### config.mk
export PLATFORM = ihp-sg13g2
export DESIGN_NAME = led_bar_monitor
export DESIGN_NICKNAME = d
export VERILOG_FILES = /design/src/rtl/led_bar_monitor.sv
export SDC_FILE = /design/constraint.sdc
export NUM_CORES = 1
export LEC_CHECK = 0
export BUFFER_PORTS_ARGS = -buffer_cell sg13g2_buf_2
export CAP_MARGIN = 20
export CORE_AREA = 20 20 97 138
export CTS_BUF_LIST = sg13g2_buf_4 sg13g2_buf_8
export DETAILED_ROUTE_END_ITERATION = 12
export DIE_AREA = 0 0 117 158
export PLACE_DENSITY = 0.91
export SLEW_MARGIN = 15
export SYNTH_ARGS = -nofsm -noshare
export SYNTH_HDL_FRONTEND = slang
export SYNTH_SLANG_ARGS = --single-unit
### constraint.sdc
create_clock -name clk -period 4.8 [get_ports clk]
set_input_delay 0.72 -clock clk [delete_from_list [all_inputs] [get_ports clk]]
set_output_delay 0.72 -clock clk [all_outputs]
set_load 0.01 [all_outputs]
### src/rtl/led_bar_monitor.sv
// LED bar flasher monitor: samples a thermometer-coded LED bar, tracks its level
// and direction, flags reversals, counts full-bar blinks and latches the first fault.
module led_bar_monitor #(
  parameter int N = 16,
  localparam int LW = $clog2(N + 1),
  localparam int DW = LW + 1
) (
  input  logic          clk,
  input  logic          reset,
  input  logic [N-1:0]  LED,
  output logic [LW-1:0] level,
  output logic [2:0]    state,
  output logic          bound_vld,
  output logic          bound_peak,
  output logic [LW-1:0] bound_lvl,
  output logic [3:0]    blink_cnt,
  output logic          err,
  output logic [1:0]    err_code
);

  typedef enum logic [2:0] {
    ST_IDLE  = 3'd0,
    ST_RISE  = 3'd1,
    ST_FALL  = 3'd2,
    ST_BLINK = 3'd3,
    ST_FAULT = 3'd4
  } mon_state_e;

  logic [N-1:0]   sample_r;
  logic           smp_vld_r;
  logic           base_r;
  mon_state_e     state_r;

  logic           legal_s;
  logic [LW-1:0]  k_s;
  logic signed [DW-1:0] delta_s;
  logic           blink_s;

  mon_state_e     state_n;
  logic [LW-1:0]  level_n;
  logic           bvld_n;
  logic           bpeak_n;
  logic [LW-1:0]  blvl_n;
  logic [3:0]     bcnt_n;
  logic           err_n;
  logic [1:0]     code_n;
  logic           base_n;

  assign state = state_r;

  // Stage 1: capture the raw LED bar; smp_vld_r keeps the reset value out of the baseline.
  always_ff @(posedge clk or negedge reset) begin
    if (!reset) begin
      sample_r  <= {N{1'b0}};
      smp_vld_r <= 1'b0;
    end else begin
      sample_r  <= LED;
      smp_vld_r <= 1'b1;
    end
  end

  // Decode stage-1 sample: thermometer legality, lit count and signed step.
  always_comb begin
    k_s = {LW{1'b0}};
    for (int i = 0; i < N; i++) begin
      k_s = k_s + LW'(sample_r[i]);
    end
    legal_s = ((sample_r & (sample_r + {{(N-1){1'b0}}, 1'b1})) == {N{1'b0}});
    delta_s = $signed({1'b0, k_s}) - $signed({1'b0, level});
    blink_s = ((level == {LW{1'b0}}) && (k_s == LW'(N))) ||
              ((level == LW'(N)) && (k_s == {LW{1'b0}}));
  end

  // Stage 2 next-state and output decision.
  always_comb begin
    state_n = state_r;
    level_n = level;
    bvld_n  = 1'b0;
    bpeak_n = bound_peak;
    blvl_n  = bound_lvl;
    bcnt_n  = blink_cnt;
    err_n   = err;
    code_n  = err_code;
    base_n  = base_r;
    if (!smp_vld_r) begin
      state_n = state_r;
    end else if (state_r == ST_FAULT) begin
      // Only an empty bar clears the fault state; the error flag itself stays sticky.
      if (legal_s && (k_s == {LW{1'b0}})) begin
        state_n = ST_IDLE;
        level_n = {LW{1'b0}};
        base_n  = 1'b1;
      end else begin
        state_n = ST_FAULT;
      end
    end else if (!legal_s) begin
      state_n = ST_FAULT;
      err_n   = 1'b1;
      if (err_code == 2'b00) begin
        code_n = 2'b01;
      end else begin
        code_n = err_code;
      end
    end else if (!base_r) begin
      base_n  = 1'b1;
      level_n = k_s;
      state_n = (k_s == {LW{1'b0}}) ? ST_IDLE : ST_RISE;
    end else if (blink_s) begin
      state_n = ST_BLINK;
      level_n = k_s;
      if (state_r != ST_BLINK) begin
        bcnt_n = 4'd1;
      end else if (blink_cnt != 4'd15) begin
        bcnt_n = blink_cnt + 4'd1;
      end else begin
        bcnt_n = blink_cnt;
      end
    end else if (delta_s == DW'(1)) begin
      state_n = ST_RISE;
      level_n = k_s;
      if (state_r == ST_FALL) begin
        bvld_n  = 1'b1;
        bpeak_n = 1'b0;
        blvl_n  = level;
      end else begin
        bvld_n  = 1'b0;
      end
    end else if (delta_s == DW'(-1)) begin
      state_n = ST_FALL;
      level_n = k_s;
      if (state_r == ST_RISE) begin
        bvld_n  = 1'b1;
        bpeak_n = 1'b1;
        blvl_n  = level;
      end else begin
        bvld_n  = 1'b0;
      end
    end else if (delta_s == DW'(0)) begin
      if (k_s == {LW{1'b0}}) begin
        state_n = ST_IDLE;
      end else begin
        state_n = state_r;
      end
    end else begin
      state_n = ST_FAULT;
      level_n = k_s;
      err_n   = 1'b1;
      if (err_code == 2'b00) begin
        code_n = 2'b10;
      end else begin
        code_n = err_code;
      end
    end
  end

  // Stage 2 registers: every output is driven straight from a flop.
  always_ff @(posedge clk or negedge reset) begin
    if (!reset) begin
      state_r    <= ST_IDLE;
      level      <= {LW{1'b0}};
      bound_vld  <= 1'b0;
      bound_peak <= 1'b0;
      bound_lvl  <= {LW{1'b0}};
      blink_cnt  <= 4'd0;
      err        <= 1'b0;
      err_code   <= 2'b00;
      base_r     <= 1'b0;
    end else begin
      state_r    <= state_n;
      level      <= level_n;
      bound_vld  <= bvld_n;
      bound_peak <= bpeak_n;
      bound_lvl  <= blvl_n;
      blink_cnt  <= bcnt_n;
      err        <= err_n;
      err_code   <= code_n;
      base_r     <= base_n;
    end
  end

endmodule

### ihp-sg13g2_excerpts/config.mk
# Excerpt of ihp-sg13g2/config.mk
# The design's config.mk overrides what is set with ?=.
export DONT_USE_CELLS += \
sg13g2_lgcp_1 \
sg13g2_sighold \
sg13g2_slgcp_1 \
sg13g2_dfrbp_2
export MIN_ROUTING_LAYER    ?= Metal2
export MAX_ROUTING_LAYER    ?= Metal5
### ihp-sg13g2_excerpts/tech.lef
# Excerpt of ihp-sg13g2/lef/sg13g2_tech.lef
LAYER Metal2
  TYPE ROUTING ;
  DIRECTION VERTICAL ;
  PITCH 0.48 ;
  WIDTH 0.20 ;
END Metal2
LAYER Metal3
  TYPE ROUTING ;
  DIRECTION HORIZONTAL ;
  PITCH 0.42 ;
  WIDTH 0.20 ;
END Metal3
LAYER Metal4
  TYPE ROUTING ;
  DIRECTION VERTICAL ;
  PITCH 0.48 ;
  WIDTH 0.20 ;
END Metal4
LAYER Metal5
  TYPE ROUTING ;
  DIRECTION HORIZONTAL ;
  PITCH 0.42 ;
  WIDTH 0.20 ;
END Metal5
# Excerpt of ihp-sg13g2/lef/sg13g2_stdcell.lef
SITE CoreSite
  CLASS CORE ;
  SIZE 0.48 BY 3.78 ;
END CoreSite
### ihp-sg13g2_excerpts/setRC.tcl
# Excerpt of ihp-sg13g2/setRC.tcl
# kohm/um and pF/um, for estimates until the routed wires are extracted.
set_layer_rc -layer Metal2 -resistance 2.53519E-03 -capacitance 1.69121E-04
set_layer_rc -layer Metal3 -resistance 1.54329E-03 -capacitance 1.82832E-04
set_layer_rc -layer Metal4 -resistance 6.31424E-04 -capacitance 1.66454E-04
set_layer_rc -layer Metal5 -resistance 6.84051E-04 -capacitance 8.57431E-05
set_wire_rc -signal -resistance 2.07259E-03 -capacitance 1.73072E-04
set_wire_rc -clock -resistance 2.48603E-03 -capacitance 1.44812E-04
### ihp-sg13g2_excerpts/cells.lib
/* Excerpt of the cell library that the flow read, with its values unchanged. It holds, for a
   selection of cell families, the type with the most instances after synthesis of the first run. It
   also covers part of the worst setup path after synthesis of the first run. Some of that path's
   arcs have their delay table, in full. Other cells, attributes and tables are omitted. */
/* ihp-sg13g2/lib/sg13g2_stdcell_typ_1p20V_25C.lib */
library (sg13g2_stdcell_typ_1p20V_25C) {
  delay_model : table_lookup;
  capacitive_load_unit (1,pf);
  leakage_power_unit : "1pW";
  time_unit : "1ns";
  voltage_unit : "1V";
  nom_temperature : 25;
  nom_voltage : 1.2;
  operating_conditions (sg13g2_stdcell_typ_1p20V_25C) {
    process : 1;
    temperature : 25;
    voltage : 1.2;
  }
  lu_table_template (TIMING_DELAY_7x7ds1) {
    variable_1 : input_net_transition;
    variable_2 : total_output_net_capacitance;
  }
  cell (sg13g2_a21oi_1) {
    area : 9.072;
    cell_leakage_power : 114.477;
    pin (Y) {
      direction : "output";
      function : "!((A1*A2)+B1)";
    }
    pin (A1) {
      direction : "input";
      capacitance : 0.00301392;
    }
    pin (A2) {
      direction : "input";
      capacitance : 0.00304949;
    }
    pin (B1) {
      direction : "input";
      capacitance : 0.00287829;
    }
  }
  cell (sg13g2_a21oi_2) {
    area : 14.5152;
    pin (Y) {
      direction : "output";
      function : "!((A1*A2)+B1)";
      timing () {
        related_pin : "A2";
        timing_sense : negative_unate;
        timing_type : combinational;
        cell_fall (TIMING_DELAY_7x7ds1) {
          index_1 ("0.0186, 0.0966, 0.174, 0.3294, 0.6408, 1.263, 2.5074");
          index_2 ("0.001, 0.0468, 0.078, 0.1296, 0.216, 0.36, 0.6");
          values ( \
            "0.0407251, 0.137925, 0.202065, 0.307787, 0.48467, 0.778815, 1.269", \
            "0.0687005, 0.175312, 0.239961, 0.345859, 0.522582, 0.817359, 1.30722", \
            "0.0866366, 0.20758, 0.274904, 0.381935, 0.558917, 0.853367, 1.34405", \
            "0.11129, 0.26087, 0.336004, 0.449969, 0.630277, 0.925324, 1.41572", \
            "0.144108, 0.344108, 0.436008, 0.566609, 0.763178, 1.06845, 1.56157", \
            "0.187736, 0.467709, 0.587161, 0.751876, 0.984449, 1.32542, 1.84446", \
            "0.247789, 0.635837, 0.80511, 1.02643, 1.32488, 1.7403, 2.3329" \
          );
        }
      }
    }
    pin (A1) {
      direction : "input";
      capacitance : 0.00581304;
    }
    pin (A2) {
      direction : "input";
      capacitance : 0.00608028;
    }
    pin (B1) {
      direction : "input";
      capacitance : 0.00564011;
    }
  }
  cell (sg13g2_dfrbpq_1) {
    area : 48.9888;
    cell_leakage_power : 510.516;
    pin (Q) {
      direction : "output";
      function : "IQ";
    }
    pin (CLK) {
      direction : "input";
      capacitance : 0.00276968;
    }
    pin (D) {
      direction : "input";
      capacitance : 0.00141962;
    }
    pin (RESET_B) {
      direction : "input";
      capacitance : 0.00508666;
    }
    ff (IQ,IQN) {
      clear : "RESET_B'";
      clocked_on : "CLK";
      next_state : "D";
    }
  }
  cell (sg13g2_nand2_1) {
    area : 7.2576;
    cell_leakage_power : 81.2456;
    pin (Y) {
      direction : "output";
      function : "!(A*B)";
    }
    pin (A) {
      direction : "input";
      capacitance : 0.00288593;
    }
    pin (B) {
      direction : "input";
      capacitance : 0.00297812;
    }
  }
  cell (sg13g2_nand4_1) {
    area : 10.8864;
    pin (Y) {
      direction : "output";
      function : "!(A*B*C*D)";
      timing () {
        related_pin : "D";
        timing_sense : negative_unate;
        timing_type : combinational;
        cell_fall (TIMING_DELAY_7x7ds1) {
          index_1 ("0.0186, 0.0966, 0.174, 0.3294, 0.6408, 1.263, 2.5074");
          index_2 ("0.001, 0.0234, 0.039, 0.0648, 0.108, 0.18, 0.3");
          values ( \
            "0.0829563, 0.26089, 0.383439, 0.585524, 0.924268, 1.4886, 2.429", \
            "0.108794, 0.289985, 0.412895, 0.615797, 0.954387, 1.51909, 2.45905", \
            "0.1265, 0.313436, 0.436884, 0.639755, 0.978807, 1.54337, 2.48389", \
            "0.15249, 0.354015, 0.480567, 0.684932, 1.02435, 1.58912, 2.53059", \
            "0.187634, 0.422377, 0.557601, 0.77073, 1.11463, 1.68012, 2.62139", \
            "0.228723, 0.531543, 0.685669, 0.918641, 1.28188, 1.86062, 2.80524", \
            "0.284925, 0.693449, 0.885356, 1.15815, 1.56272, 2.18255, 3.1595" \
          );
        }
      }
    }
    pin (A) {
      direction : "input";
      capacitance : 0.00287103;
    }
    pin (B) {
      direction : "input";
      capacitance : 0.00301034;
    }
    pin (C) {
      direction : "input";
      capacitance : 0.00302907;
    }
    pin (D) {
      direction : "input";
      capacitance : 0.00299934;
    }
  }
  cell (sg13g2_nor2_1) {
    area : 7.2576;
    cell_leakage_power : 82.9235;
    pin (Y) {
      direction : "output";
      function : "!(A+B)";
    }
    pin (A) {
      direction : "input";
      capacitance : 0.00304068;
    }
    pin (B) {
      direction : "input";
      capacitance : 0.00291906;
    }
  }
  cell (sg13g2_o21ai_1) {
    area : 9.072;
    cell_leakage_power : 126.64;
    pin (Y) {
      direction : "output";
      function : "!((A1+A2)*B1)";
    }
    pin (A1) {
      direction : "input";
      capacitance : 0.00337155;
    }
    pin (A2) {
      direction : "input";
      capacitance : 0.0033406;
    }
    pin (B1) {
      direction : "input";
      capacitance : 0.00320963;
    }
  }
}
The excerpt's cells in the synthesized netlist of the first run
instances and area
  cell              number  area (um^2)
  dfrbpq_1          40      1,959.6
  o21ai_1           34      308.4
  nor2_1            34      246.8
  a21oi_1           32      290.3
  nand2_1           31      225.0
  nand4_1           15      163.3
  a21oi_2           3       43.5
  other types (26)  216     2,340.2
  all cells         405     5,577.1

Worst setup path after synthesis of the first run, arc by arc
OpenSTA, ideal clock, no wires.

launch
  path type = register to register
  launch clock arrival = 0.0000 ns

arcs
  cell      pins      edge in and out  input slew (ns)  load capacitance (pF)  cell delay (ns)  arrival at the output (ns)
  dfrbpq_1  CLK to Q  rise to rise     0.0000           0.0177                 0.1958           0.1958
  xnor2_1   B to Y    rise to rise     0.0811           0.0255                 0.2210           0.4168
  xnor2_1   B to Y    rise to rise     0.2375           0.0115                 0.1834           0.6002
  xor2_1    A to X    rise to rise     0.1548           0.0252                 0.2704           0.8706
  xnor2_1   B to Y    rise to rise     0.2378           0.0184                 0.2371           1.1078
  nand4_1   D to Y    rise to fall     0.2076           0.0135                 0.2379           1.3457
  and4_1    C to X    fall to fall     0.1888           0.0054                 0.1542           1.4999
  or3_1     C to X    fall to fall     0.0346           0.0118                 0.1545           1.6544
  nand3_1   B to Y    fall to rise     0.0605           0.0121                 0.0801           1.7345
  a21oi_2   A2 to Y   rise to fall     0.0782           0.0121                 0.0874           1.8218
  a221oi_1  A2 to Y   fall to rise     0.0596           0.0149                 0.2592           2.0810
  o21ai_1   B1 to Y   rise to fall     0.2531           0.0089                 0.1247           2.2057
  a221oi_1  A2 to Y   fall to rise     0.1012           0.0062                 0.1970           2.4028
  a22oi_1   A1 to Y   rise to fall     0.1479           0.0036                 0.1029           2.5056
  buf_4     A to X    fall to fall     0.0693           0.0278                 0.1055           2.6111
  mux2_1    S to X    fall to rise     0.0373           0.0014                 0.1248           2.7360

at the end point
  arrival time = 2.7360 ns
  required time = 4.6818 ns
  path slack = 1.9458 ns

==> results of run 1 <==
-- path summary, 6_finish.rpt --
check                                         from                        to  slack, ns  cells after the start
max reg2reg                  sample_r[9]$_DFF_PN0_  bound_lvl[3]$_DFFE_PN0P_       1.33                     14
min in group asynchronous                    reset  blink_cnt[1]$_DFFE_PN0P_       0.73                      1
min                        err_code[0]$_DFFE_PN0P_   err_code[0]$_DFFE_PN0P_       0.31                      1
max in group asynchronous                    reset     sample_r[5]$_DFF_PN0_       3.51                      3
max                          sample_r[9]$_DFF_PN0_  bound_lvl[3]$_DFFE_PN0P_       1.33                     14
min reg2reg                err_code[0]$_DFFE_PN0P_   err_code[0]$_DFFE_PN0P_       0.31                      1
-- metrics by stage --
step | cells | hold WS [ns] | instance area [um2] | util, %
floorplan | 405 | 0.2942 | 5577 | -
global placement | 438 | 0.2848 | 5871 | 67.42
detailed placement | 438 | 0.2991 | 5871 | 67.42
CTS | 447 | 0.3100 | 6002 | 68.92
global route | 447 | 0.3216 | 6002 | 68.92
finish | 447 | 0.3106 | 6002 | 68.92
-- area by class of cell --
type,instances,area (um2)
Clock buffer,9,130.6
Fill cell,442,2707
Inverter,21,114.3
Multi-Input combinational cell,318,3299
Sequential cell,40,1960
Tie cell,1,7.258
Timing Repair Buffer,58,491.7
-- metal layers --
layer	share of wire, %	up-vias	routed length, um	track usage (%)
Metal5	0	-	0	0
Metal4	7.8	0	897	0
Metal3	39	164	4503	11.81
Metal2	53	1490	6136	26.27
Metal1	-	1554	-	-
-- critical path, cell delays in order (launching register included) --
cell and delay (ns):
dfrbpq_1 0.23, xnor2_1 0.26, xnor2_1 0.21, xor2_1 0.32
xnor2_1 0.30, nand4_1 0.29, and4_1 0.17, or3_1 0.17
nand3_1 0.10, a21oi_2 0.10, a221oi_1 0.32, o21ai_1 0.15
a221oi_1 0.24, a22oi_1 0.29, mux2_1 0.19
-- cell usage after synthesis --
library cell / n
a21o_1: 14
a21oi_1: 32
a21oi_2: 3
a221oi_1: 9
a22oi_1: 10
and2_1: 13
and3_1: 2
and4_1: 3
and4_2: 2
buf_1: 22
buf_2: 1
buf_4: 2
dfrbpq_1: 40
inv_1: 21
mux2_1: 10
mux2_2: 4
nand2_1: 31
nand2_2: 1
nand2b_1: 12
nand3_1: 18
nand3b_1: 4
nand4_1: 15
nor2_1: 34
nor2b_1: 6
nor3_1: 13
nor4_1: 10
o21ai_1: 34
or2_1: 7
or3_1: 3
or4_1: 4
tiehi: 1
xnor2_1: 19
xor2_1: 5
-- power groups by stage --
stage          Clock [uW]  Combinational (uW)  Sequential [uW]
6_report              141                 361              488
5_1_grt               152                 391              490
4_1_cts               142                 350              488
3_5_place_dp            0                 349              493
3_3_place_gp            0                 335              491
2_1_floorplan           0                 277              484
-- cell usage in the layout, fill, tap and decap left out, drive strengths merged, types with 5 or more instances in the layout --
| cell | instances |
|---|---|
| a21o | 14 |
| a21oi | 35 |
| a221oi | 9 |
| a22oi | 10 |
| and2 | 13 |
| and4 | 5 |
| buf | 67 |
| dfrbpq | 40 |
| inv | 21 |
| mux2 | 14 |
| nand2 | 32 |
| nand2b | 12 |
| nand3 | 18 |
| nand4 | 15 |
| nor2 | 34 |
| nor2b | 6 |
| nor3 | 13 |
| nor4 | 10 |
| o21ai | 34 |
| or2 | 7 |
| xnor2 | 19 |
| xor2 | 5 |
-- sequential cells by signal, summed over array words and instances (netlist names) --
register / count
bound_peak: 1
state: 3
err: 1
base_r: 1
level: 5
blink_cnt: 4
sample_r: 16
err_code: 2
bound_vld: 1
smp_vld_r: 1
bound_lvl: 5
-- cell families after synthesis --
logic type | Yosys count
AND/OR/NAND/NOR | 178
AO/OA/AOI/OAI | 102
buffers and inverters | 46
flip-flops | 40
XOR/XNOR | 24
multiplexers | 14
other | 1
==> out/metrics.csv, run 1 <==
metric;value;unit
status;completed;
post-cts-setup-buffer-count;0;
slew_violations;0;
p_comb_share;36.4;%
die_w;117;um
synthMuxAreaShare;4.685;%
p_leak;0.1990;uW
syn_nets;423;
num_io_pins;40;
yosys.area_share.simple;29.21;%
num_tap_cells;0;
die_h;158;um
cp-start-kind;flop;
grt_pass1_vias;2956;
end_kind;flop;
final.period_utilization;72.25;%
yosys_register_bits;40;
grt_max_degree;9;
setup_tns;0;ns
drc;0;
routedWlPerCell;25.81;um
switchingPower;319.8;uW
hold_buffers;0;
ys_warn_count;1;
ir_drop;1671;uV
synthTopCellsByArea;dfrbpq_1 35%, o21ai_1 5.5%, a21oi_1 5.2%;
clockPowerShare;14.2;%
fin_crit;3.468;ns
drtIter0Drc;289;
p_seq_share;49.3;%
fmaxAchievable;288.4;MHz
core_area;8709;um2
path_clk_slew;0.04;ns
synth_compound_area_share;18.99;%
drv_cap;0;
hold_viol_final;0;
dpl_worst_slack;1.396;ns
netlist_area;5577;um2
antenna_found_initial;0;
num-nets-final;467;
yosysSeqAreaShare;35.14;%
cts.sinks;40;
report.power.total;989.6;uW
timing.final.ws_setup;1.332;ns
cts_buffer_depth;2;
gp_congestion;0.5138;
cp.required;4.91;ns
power_density;164.9;nW/um2
synthCells;405;
fp-row-count;30;
num_antenna_cells;0;
finClkSkew;0.003258;ns
slew_headroom;84.13;%
syn_area_per_cell;13.77;um2
synth_comb_area_leader;simple AND/OR/NAND/NOR gates;
cts_tree;done;
synth_top_area_cell;dfrbpq_1;
swShare;32.32;%
synth_xor_area_share;6.246;%
p_int;669.6;uW
grt_pass1_wl;18570;um
area_delta_synth_final;7.612;%
vias;3208;
clkLatencyLatePin;0.23;ns
grt_overflow;0;
grt_use_total;8.975;%
io_buffers;39;
critPathKind;flop to flop;
arrival;3.58;ns
drv_fanout;0;
cts_resized;0;
cts_made_buffers;9;
rsz0062_at_grt;no;
die_area;18490;um2
synth_top_area_share;35.14;%
synthDistinctLibCells;33;
cp_max_fo;7;
root_buffer;buf_4;
dp_hpwl;9381;um
worst-slew-pin-transition;0.3979;ns
via_per_inst;7.177;
h-tree-depth;3;
first_pass_iters;5;
drt_wl_total;11540;um
start_util;64.04;%
ant_nets;0;
worstHoldPathType;flop to flop;
finalSetupViolations;0;
drive_gt1_share;12.98;%
No activity file was read; power rests on OpenSTA's default activity.
==> run 2: changes to the inputs <==
--- a/config.mk
+++ b/config.mk
@@ -7,11 +7,11 @@
 export LEC_CHECK = 0
 export BUFFER_PORTS_ARGS = -buffer_cell sg13g2_buf_2
 export CAP_MARGIN = 20
-export CORE_AREA = 20 20 97 138
+export CORE_AREA = 20 20 104 148
 export CTS_BUF_LIST = sg13g2_buf_4 sg13g2_buf_8
 export DETAILED_ROUTE_END_ITERATION = 12
-export DIE_AREA = 0 0 117 158
-export PLACE_DENSITY = 0.91
+export DIE_AREA = 0 0 124 168
+export PLACE_DENSITY = 0.82
 export SLEW_MARGIN = 15
 export SYNTH_ARGS = -nofsm -noshare
 export SYNTH_HDL_FRONTEND = slang
==> constraint.sdc (replaced) <==
create_clock -name clk -period 3 [get_ports clk]
set_input_delay 0.45 -clock clk [delete_from_list [all_inputs] [get_ports clk]]
set_output_delay 0.45 -clock clk [all_outputs]
set_load 0.01 [all_outputs]
==> out/metrics.csv, run 2 (synthesis gave the netlist of run 1 again) <==
metric;value;unit;change
via_per_inst;6.833;;was 7.177
cp_slowest_cell;or4_1;;was xor2_1
metal4_usage;0;%;unchanged
ant_nets;0;;unchanged
num_tap_cells;0;;unchanged
crit_start;sample_r[3]$_DFF_PN0_;;was sample_r[9]$_DFF_PN0_
use_metal3;9.045;%;was 11.81%
multiInputGateArea;3335;um2;was 3299 um2
setup_tns;0;ns;unchanged
drt_wl_total;11400;um;was 11540 um
cp.required;3.10;ns;was 4.91 ns
die_h;168;um;was 158 um
reg2reg_from;sample_r[3]$_DFF_PN0_;;was sample_r[9]$_DFF_PN0_
drc;0;;unchanged
fmaxAchievable;344.9;MHz;was 288.4 MHz
root_buffer;buf_4;;unchanged
use_metal2;22.62;%;was 26.27%
num_io_pins;40;;unchanged
num_antenna_cells;0;;unchanged
slew_violations;0;;unchanged
hold_viol_final;0;;unchanged
grt_pass1_vias;2835;;was 2956
whs_path_depth;1;;unchanged
antenna_found_initial;0;;unchanged
grt_overflow;0;;unchanged
cts_tree;done;;unchanged
finClkSkew;0.007797;ns;was 0.003258 ns
gp_congestion;0.5158;;was 0.5138
worst_path_largest_cell_delay;0.28;ns;was 0.32 ns
grt_pass1_wl;17810;um;was 18570 um
grt_max_degree;9;;unchanged
r2r_cells;17;;was 14
die_w;124;um;was 117 um
crit_path_cell_trace;xnor2_1 -> xnor2_1 -> xor2_1 -> buf_1 -> nor3_1 -> or4_1 -> a221oi_1 -> or2_1 -> a221oi_1 -> a22oi_1 -> buf_2 -> nand3_1 -> a21oi_2 -> buf_2 -> and4_2 -> nand4_1 -> o21ai_1;;was xnor2_1 -> xnor2_1 -> xor2_1 -> xnor2_1 -> nand4_1 -> and4_1 -> or3_1 -> nand3_1 -> a21oi_2 -> a221oi_1 -> o21ai_1 -> a221oi_1 -> a22oi_1 -> mux2_1
slew_headroom;87.42;%;was 84.13%
arrival;3.00;ns;was 3.58 ns
dp_hpwl;8995;um;was 9381 um
dpl_worst_slack;-0.1061;ns;was 1.396 ns
final.period_utilization;96.66;%;was 72.25%
register_area;1965;um2;was 1960 um2
start_util;53.54;%;was 64.04%
worstHoldPathType;flop to flop;;unchanged
clkLatencyLatePin;0.22;ns;was 0.23 ns
path_clk_slew;0.04;ns;about the same
p_leak;0.2905;uW;was 0.1990 uW
largest-register;sample_r;;unchanged
cts_made_buffers;9;;unchanged
layout_common_cells;49 x buf_2, 37 x dfrbpq_1, 35 x buf_1;;was 40 x dfrbpq_1, 39 x buf_2, 34 x o21ai_1, 34 x nor2_1, 32 x a21oi_1
drv_cap;0;;unchanged
die_area;20830;um2;was 18490 um2
cp-start-kind;flop;;unchanged
fillerInstances;570;;was 442
largest_register_ffs;16;;unchanged
top_usage_layer;Metal2;;unchanged
core_area;10420;um2;was 8709 um2
routedWlPerCell;24.06;um;was 25.81 um
critPathKind;flop to flop;;unchanged
fin_crit;2.900;ns;was 3.468 ns
first_pass_iters;5;;unchanged
cts_buffer_depth;2;;unchanged
worst-slew-pin-transition;0.3153;ns;was 0.3979 ns
timing.final.ws_setup;0.1003;ns;was 1.332 ns
drv_fanout;0;;unchanged
top_regs;sample_r (16), bound_lvl (5), level (5);;unchanged
cts.sinks;40;;unchanged
num-nets-final;494;;was 467
status;completed;;unchanged
finalSetupViolations;0;;unchanged
final_common_cell;buf_2;;was dfrbpq_1
io_buffers;39;;unchanged
drtIter0Drc;221;;was 289
grt_use_total;7.468;%;was 8.975%
vias;3239;;was 3208
power_density;260.4;nW/um2;was 164.9 nW/um2
min_from;err_code[0]$_DFFE_PN0P_;;unchanged
end_kind;flop;;unchanged
area_delta_synth_final;12.33;%;was 7.612%
ir_drop;2069;uV;was 1671 uV
drive_gt1_share;16.67;%;was 12.98%
cp_max_fo;8;;was 7
h-tree-depth;3;;unchanged
fp-row-count;33;;was 30
-- run 2: changes by cell type in the layout (fill, tap and decap cells not counted), sizes merged --
cell | previous run | this run
buf | 67 | 94
-- run 2: area by class of cell --
| cell class | instances | share of cell area (%) |
|---|---|---|
| Clock buffer | 9 | 2.085 |
| Inverter | 21 | 1.824 |
| Multi-Input combinational cell | 318 | 53.23 |
| Sequential cell | 40 | 31.36 |
| Tie cell | 1 | 0.1158 |
| Timing Repair Buffer | 85 | 11.38 |
-- run 2: stage by stage --
| step | hold WS, ns | std cells | power, uW | util (%) | area (um2) |
|---|---|---|---|---|---|
| global placement | 0.2871 | 446 | 1343 | 56.93 | 5931 |
| finish | 0.3075 | 474 | 1631 | 60.14 | 6265 |
| global route | 0.2764 | 474 | 1723 | 60.14 | 6265 |
| CTS | 0.2949 | 460 | 1589 | 58.62 | 6107 |
| detailed placement | 0.2956 | 446 | 1360 | 56.93 | 5931 |
| floorplan | 0.2942 | 405 | 1218 | - | 5577 |
-- run 2: what timing repair did --
item	4_1_cts	5_1_grt
endpoints found under the setup margin	10	22
hold buffers	0	0
pin swaps	2	20
gates cloned	0	0
setup buffers	5	14
gates resized for setup	0	13
-- run 2: worst paths after layout --
kind,endpoint,slack [ns]
max in group asynchronous,sample_r[7]$_DFF_PN0_,2.00
min reg2reg,err_code[0]$_DFFE_PN0P_,0.31
max,blink_cnt[2]$_DFFE_PN0P_,0.10
min in group asynchronous,level[3]$_DFFE_PN0P_,0.42
max reg2reg,blink_cnt[2]$_DFFE_PN0P_,0.10
min,err_code[0]$_DFFE_PN0P_,0.31
-- run 2: critical path: cells and delay by family (launching register included) --
family	cells	cell delay (ns)
AND/OR/NAND/NOR	6	0.93
AO/OA/AOI/OAI	5	0.67
buffers and inverters	3	0.40
flip-flops	1	0.25
XOR/XNOR	3	0.51
-- run 2: report_power, final --
group,internal (uW),switching [uW]
Clock,110,113
Combinational,250,378
Sequential,751,29.9
Total,1110,520
-- run 2: per-layer routing --
| metal | share of wire, % | vias up | wire, um |
|---|---|---|---|
| Metal1 | - | 1609 | - |
| Metal2 | 57 | 1472 | 6501 |
| Metal3 | 35 | 153 | 4036 |
| Metal4 | 7.2 | 5 | 825 |
| Metal5 | 0.36 | - | 41 |
==> run 3: changes to the inputs <==
--- a/config.mk
+++ b/config.mk
@@ -5,12 +5,13 @@
 export SDC_FILE = /design/constraint.sdc
 export NUM_CORES = 1
 export LEC_CHECK = 0
+export ABC_AREA = 1
 export BUFFER_PORTS_ARGS = -buffer_cell sg13g2_buf_2
 export CAP_MARGIN = 20
-export CORE_AREA = 20 20 104 148
+export CORE_AREA = 20 20 96 137
 export CTS_BUF_LIST = sg13g2_buf_4 sg13g2_buf_8
 export DETAILED_ROUTE_END_ITERATION = 12
-export DIE_AREA = 0 0 124 168
+export DIE_AREA = 0 0 116 157
 export PLACE_DENSITY = 0.82
 export SLEW_MARGIN = 15
 export SYNTH_ARGS = -nofsm -noshare
==> out/metrics.csv, run 3 <==
metric;value;unit;change
area_delta_synth_final;21.15;%;was 12.33%
min_from;bound_lvl[1]$_DFFE_PN0P_;;was err_code[0]$_DFFE_PN0P_
ir_drop;4262;uV;was 2069 uV
design_area;5394;um2;was 6265 um2
setup_tns;0;ns;unchanged
worst_path_largest_cell_delay;0.21;ns;was 0.28 ns
synthMostInstantiatedCell;nand2_1;;was dfrbpq_1
finalSetupViolations;0;;unchanged
io_buffers;39;;unchanged
cp_max_fo;6;;was 8
netlist_top_cells_count;84 x nand2_1, 53 x inv_1, 40 x dfrbpq_1, 36 x nand3_1, 30 x nor2_1;;was 40 x dfrbpq_1, 34 x nor2_1, 34 x o21ai_1, 32 x a21oi_1, 31 x nand2_1
yosysSeqAreaShare;44.01;%;was 35.14%
yosys_register_bits;40;;unchanged
critPathKind;flop to flop;;unchanged
slew_violations;0;;unchanged
synthTopCellsByArea;dfrbpq_1 44%, nand2_1 14%, nand3_1 7.3%;;was dfrbpq_1 35%, o21ai_1 5.5%, a21oi_1 5.2%
path_clk_slew;0.04;ns;about the same
holdWs;0.2911;ns;was 0.3075 ns
syn_nets;362;;was 423
fp-row-count;30;;was 33
largest-register;sample_r;;unchanged
syn_area_per_cell;12.94;um2;was 13.77 um2
cts.sinks;40;;unchanged
fin_crit;2.919;ns;was 2.900 ns
root_buffer;buf_4;;unchanged
start_util;51.77;%;was 53.54%
end_kind;flop;;unchanged
arrival;3.01;ns;was 3.00 ns
dpl_worst_slack;0.01451;ns;was -0.1061 ns
die_h;157;um;was 168 um
final.period_utilization;97.30;%;was 96.66%
hold_buffers;0;;unchanged
drv_fanout;0;;unchanged
synth_top_area_cell;dfrbpq_1;;unchanged
hold_viol_final;0;;unchanged
drv_cap;0;;unchanged
core_area;8600;um2;was 10420 um2
slew_headroom;72.13;%;was 87.42%
grt_use_total;6.340;%;was 7.468%
routedWlPerCell;19.53;um;was 24.06 um
num_io_pins;40;;unchanged
h-tree-depth;3;;unchanged
antenna_found_initial;0;;unchanged
cp-start-kind;flop;;unchanged
grt_max_degree;9;;unchanged
fmaxAchievable;342.6;MHz;was 344.9 MHz
synthDistinctLibCells;24;;was 33
cts_tree;done;;unchanged
ys_warn_count;1;;unchanged
path_common_cell;nand2_1;;
cp.required;3.09;ns;was 3.10 ns
dp_hpwl;6602;um;was 8995 um
synth_flop_cell;dfrbpq_1;;unchanged
drt_wl_total;8455;um;was 11400 um
first_pass_iters;4;;was 5
netlist_area;4453;um2;was 5577 um2
rsz0062_at_grt;yes;;
stdcell_count;433;;was 474
worst-slew-pin-transition;0.6989;ns;was 0.3153 ns
routed.top_layer;Metal4;;was Metal5
gp_congestion;0.5138;;was 0.5158
final_common_cell;nand2_1;;was buf_2
worstHoldPathType;flop to flop;;unchanged
layout_common_cells;67 x nand2_1, 50 x inv_1, 44 x buf_2;;was 49 x buf_2, 37 x dfrbpq_1, 35 x buf_1
num-nets-final;453;;was 494
vias;2468;;was 3239
largest_register_ffs;16;;unchanged
cts_made_buffers;9;;unchanged
die_area;18210;um2;was 20830 um2
wl_metal3;2871;um;was 4036 um
die_w;116;um;was 124 um
synth_top_area_share;44.01;%;was 35.14%
ant_nets;0;;unchanged
cp_slowest_cell;dfrbpq_2;;was or4_1
drive_gt1_share;25.17;%;was 16.67%
drtIter0Drc;179;;was 221
synthCells;344;;was 405
grt_pass1_vias;2271;;was 2835
top_regs;sample_r (16), bound_lvl (5), level (5);;unchanged
grt_overflow;0;;unchanged
drc;0;;unchanged
timing.final.ws_setup;0.08088;ns;was 0.1003 ns
crit_start;sample_r[1]$_DFF_PN0_;;was sample_r[3]$_DFF_PN0_
via_per_inst;5.700;;was 6.833
num_antenna_cells;0;;unchanged
p_leak;0.2264;uW;was 0.2905 uW
dp_cells;391;;was 446
cts_buffer_depth;2;;unchanged
grt_pass1_wl;13090;um;was 17810 um
placed_cell_area;4857;um2;was 5931 um2
clkLatencyLatePin;0.22;ns;about the same
routedLengthmetal2;5217;um;was 6501 um
status;completed;;unchanged
finClkSkew;0.003400;ns;was 0.007797 ns
reg2reg_from;sample_r[1]$_DFF_PN0_;;was sample_r[3]$_DFF_PN0_
fillerInstances;463;;was 570
power_density;305.5;nW/um2;was 260.4 nW/um2
dr_wl_metal4;366;um;was 825 um
num_tap_cells;0;;unchanged
==> run 3: changes by cell type after synthesis, sizes merged, moves of 10 or more <==
cell / previous run / this run
a22oi: 10 / 0
o21ai: 34 / 23
buf: 25 / 1
mux2: 14 / 0
nand3: 18 / 36
and2: 13 / 3
a21o: 14 / 0
nand2: 32 / 93
inv: 21 / 54
nand4: 15 / 1
==> run 3: cell families after synthesis <==
group | count (synthesis) | share of synthesized area, %
flops | 40 | 44.01
xor+xnor | 16 | 5.216
other cells | 1 | 0.1630
compound gates | 50 | 10.55
simple gates | 182 | 33.09
buf+inv | 55 | 6.968
==> run 3: worst max-delay path: cells and delay by family, from the launching register on <==
family / cells / cell delay (ns)
and+or+nand+nor: 17 / 1.28
AOI/OAI and AO/OA: 5 / 0.54
buffers and inverters: 5 / 0.47
xor gates and xnor gates: 2 / 0.29
DFF: 1 / 0.21
==> run 3: final timing paths <==
path	depth (start not counted)	end	slack [ns]
setup / recovery	29	level[0]$_DFFE_PN0P_	0.08
hold / removal	2	bound_lvl[1]$_DFFE_PN0P_	0.29
setup reg to reg	29	level[0]$_DFFE_PN0P_	0.08
hold reg to reg	2	bound_lvl[1]$_DFFE_PN0P_	0.29
max in group asynchronous	4	sample_r[15]$_DFF_PN0_	1.90
min in group asynchronous	1	bound_lvl[1]$_DFFE_PN0P_	0.42
==> run 3: layout make-up <==
type | instances | area (um2) | area share, %
multi-input cells | 248 | 2306 | 42.75
flip-flops and latches | 40 | 1967 | 36.46
repair buffers | 81 | 682.2 | 12.65
inverters | 54 | 301.2 | 5.584
clock buffers | 9 | 130.6 | 2.422
tie cells | 1 | 7.258 | 0.1345
==> run 3: metal layers <==
layer / GRT usage [%] / vias to the layer above
Metal1: - / 1307
Metal2: 19.41 / 1088
Metal3: 7.734 / 73
Metal4: 0 / 0
Metal5: 0 / -
==> run 3: stage by stage <==
stage / power [uW] / utilization (%)
after global placement: 1323 / 56.48
after detailed placement: 1339 / 56.48
final: 1648 / 62.72
after floorplan: 1203 / -
after CTS: 1558 / 58.16
after global routing: 1742 / 62.72
==> run 3: what timing repair did <==
item	in CTS	in global routing
resized for setup	0	44
pin swaps	1	32
setup buffers	1	32
setup endpoints to repair	4	21
==> run 3: report_power, final <==
group / internal (uW) / total, uW / switching [uW]
clock network: 110 / 218 / 108
logic: 241 / 615 / 374
registers: 780 / 815 / 35.6
total: 1130 / 1650 / 517
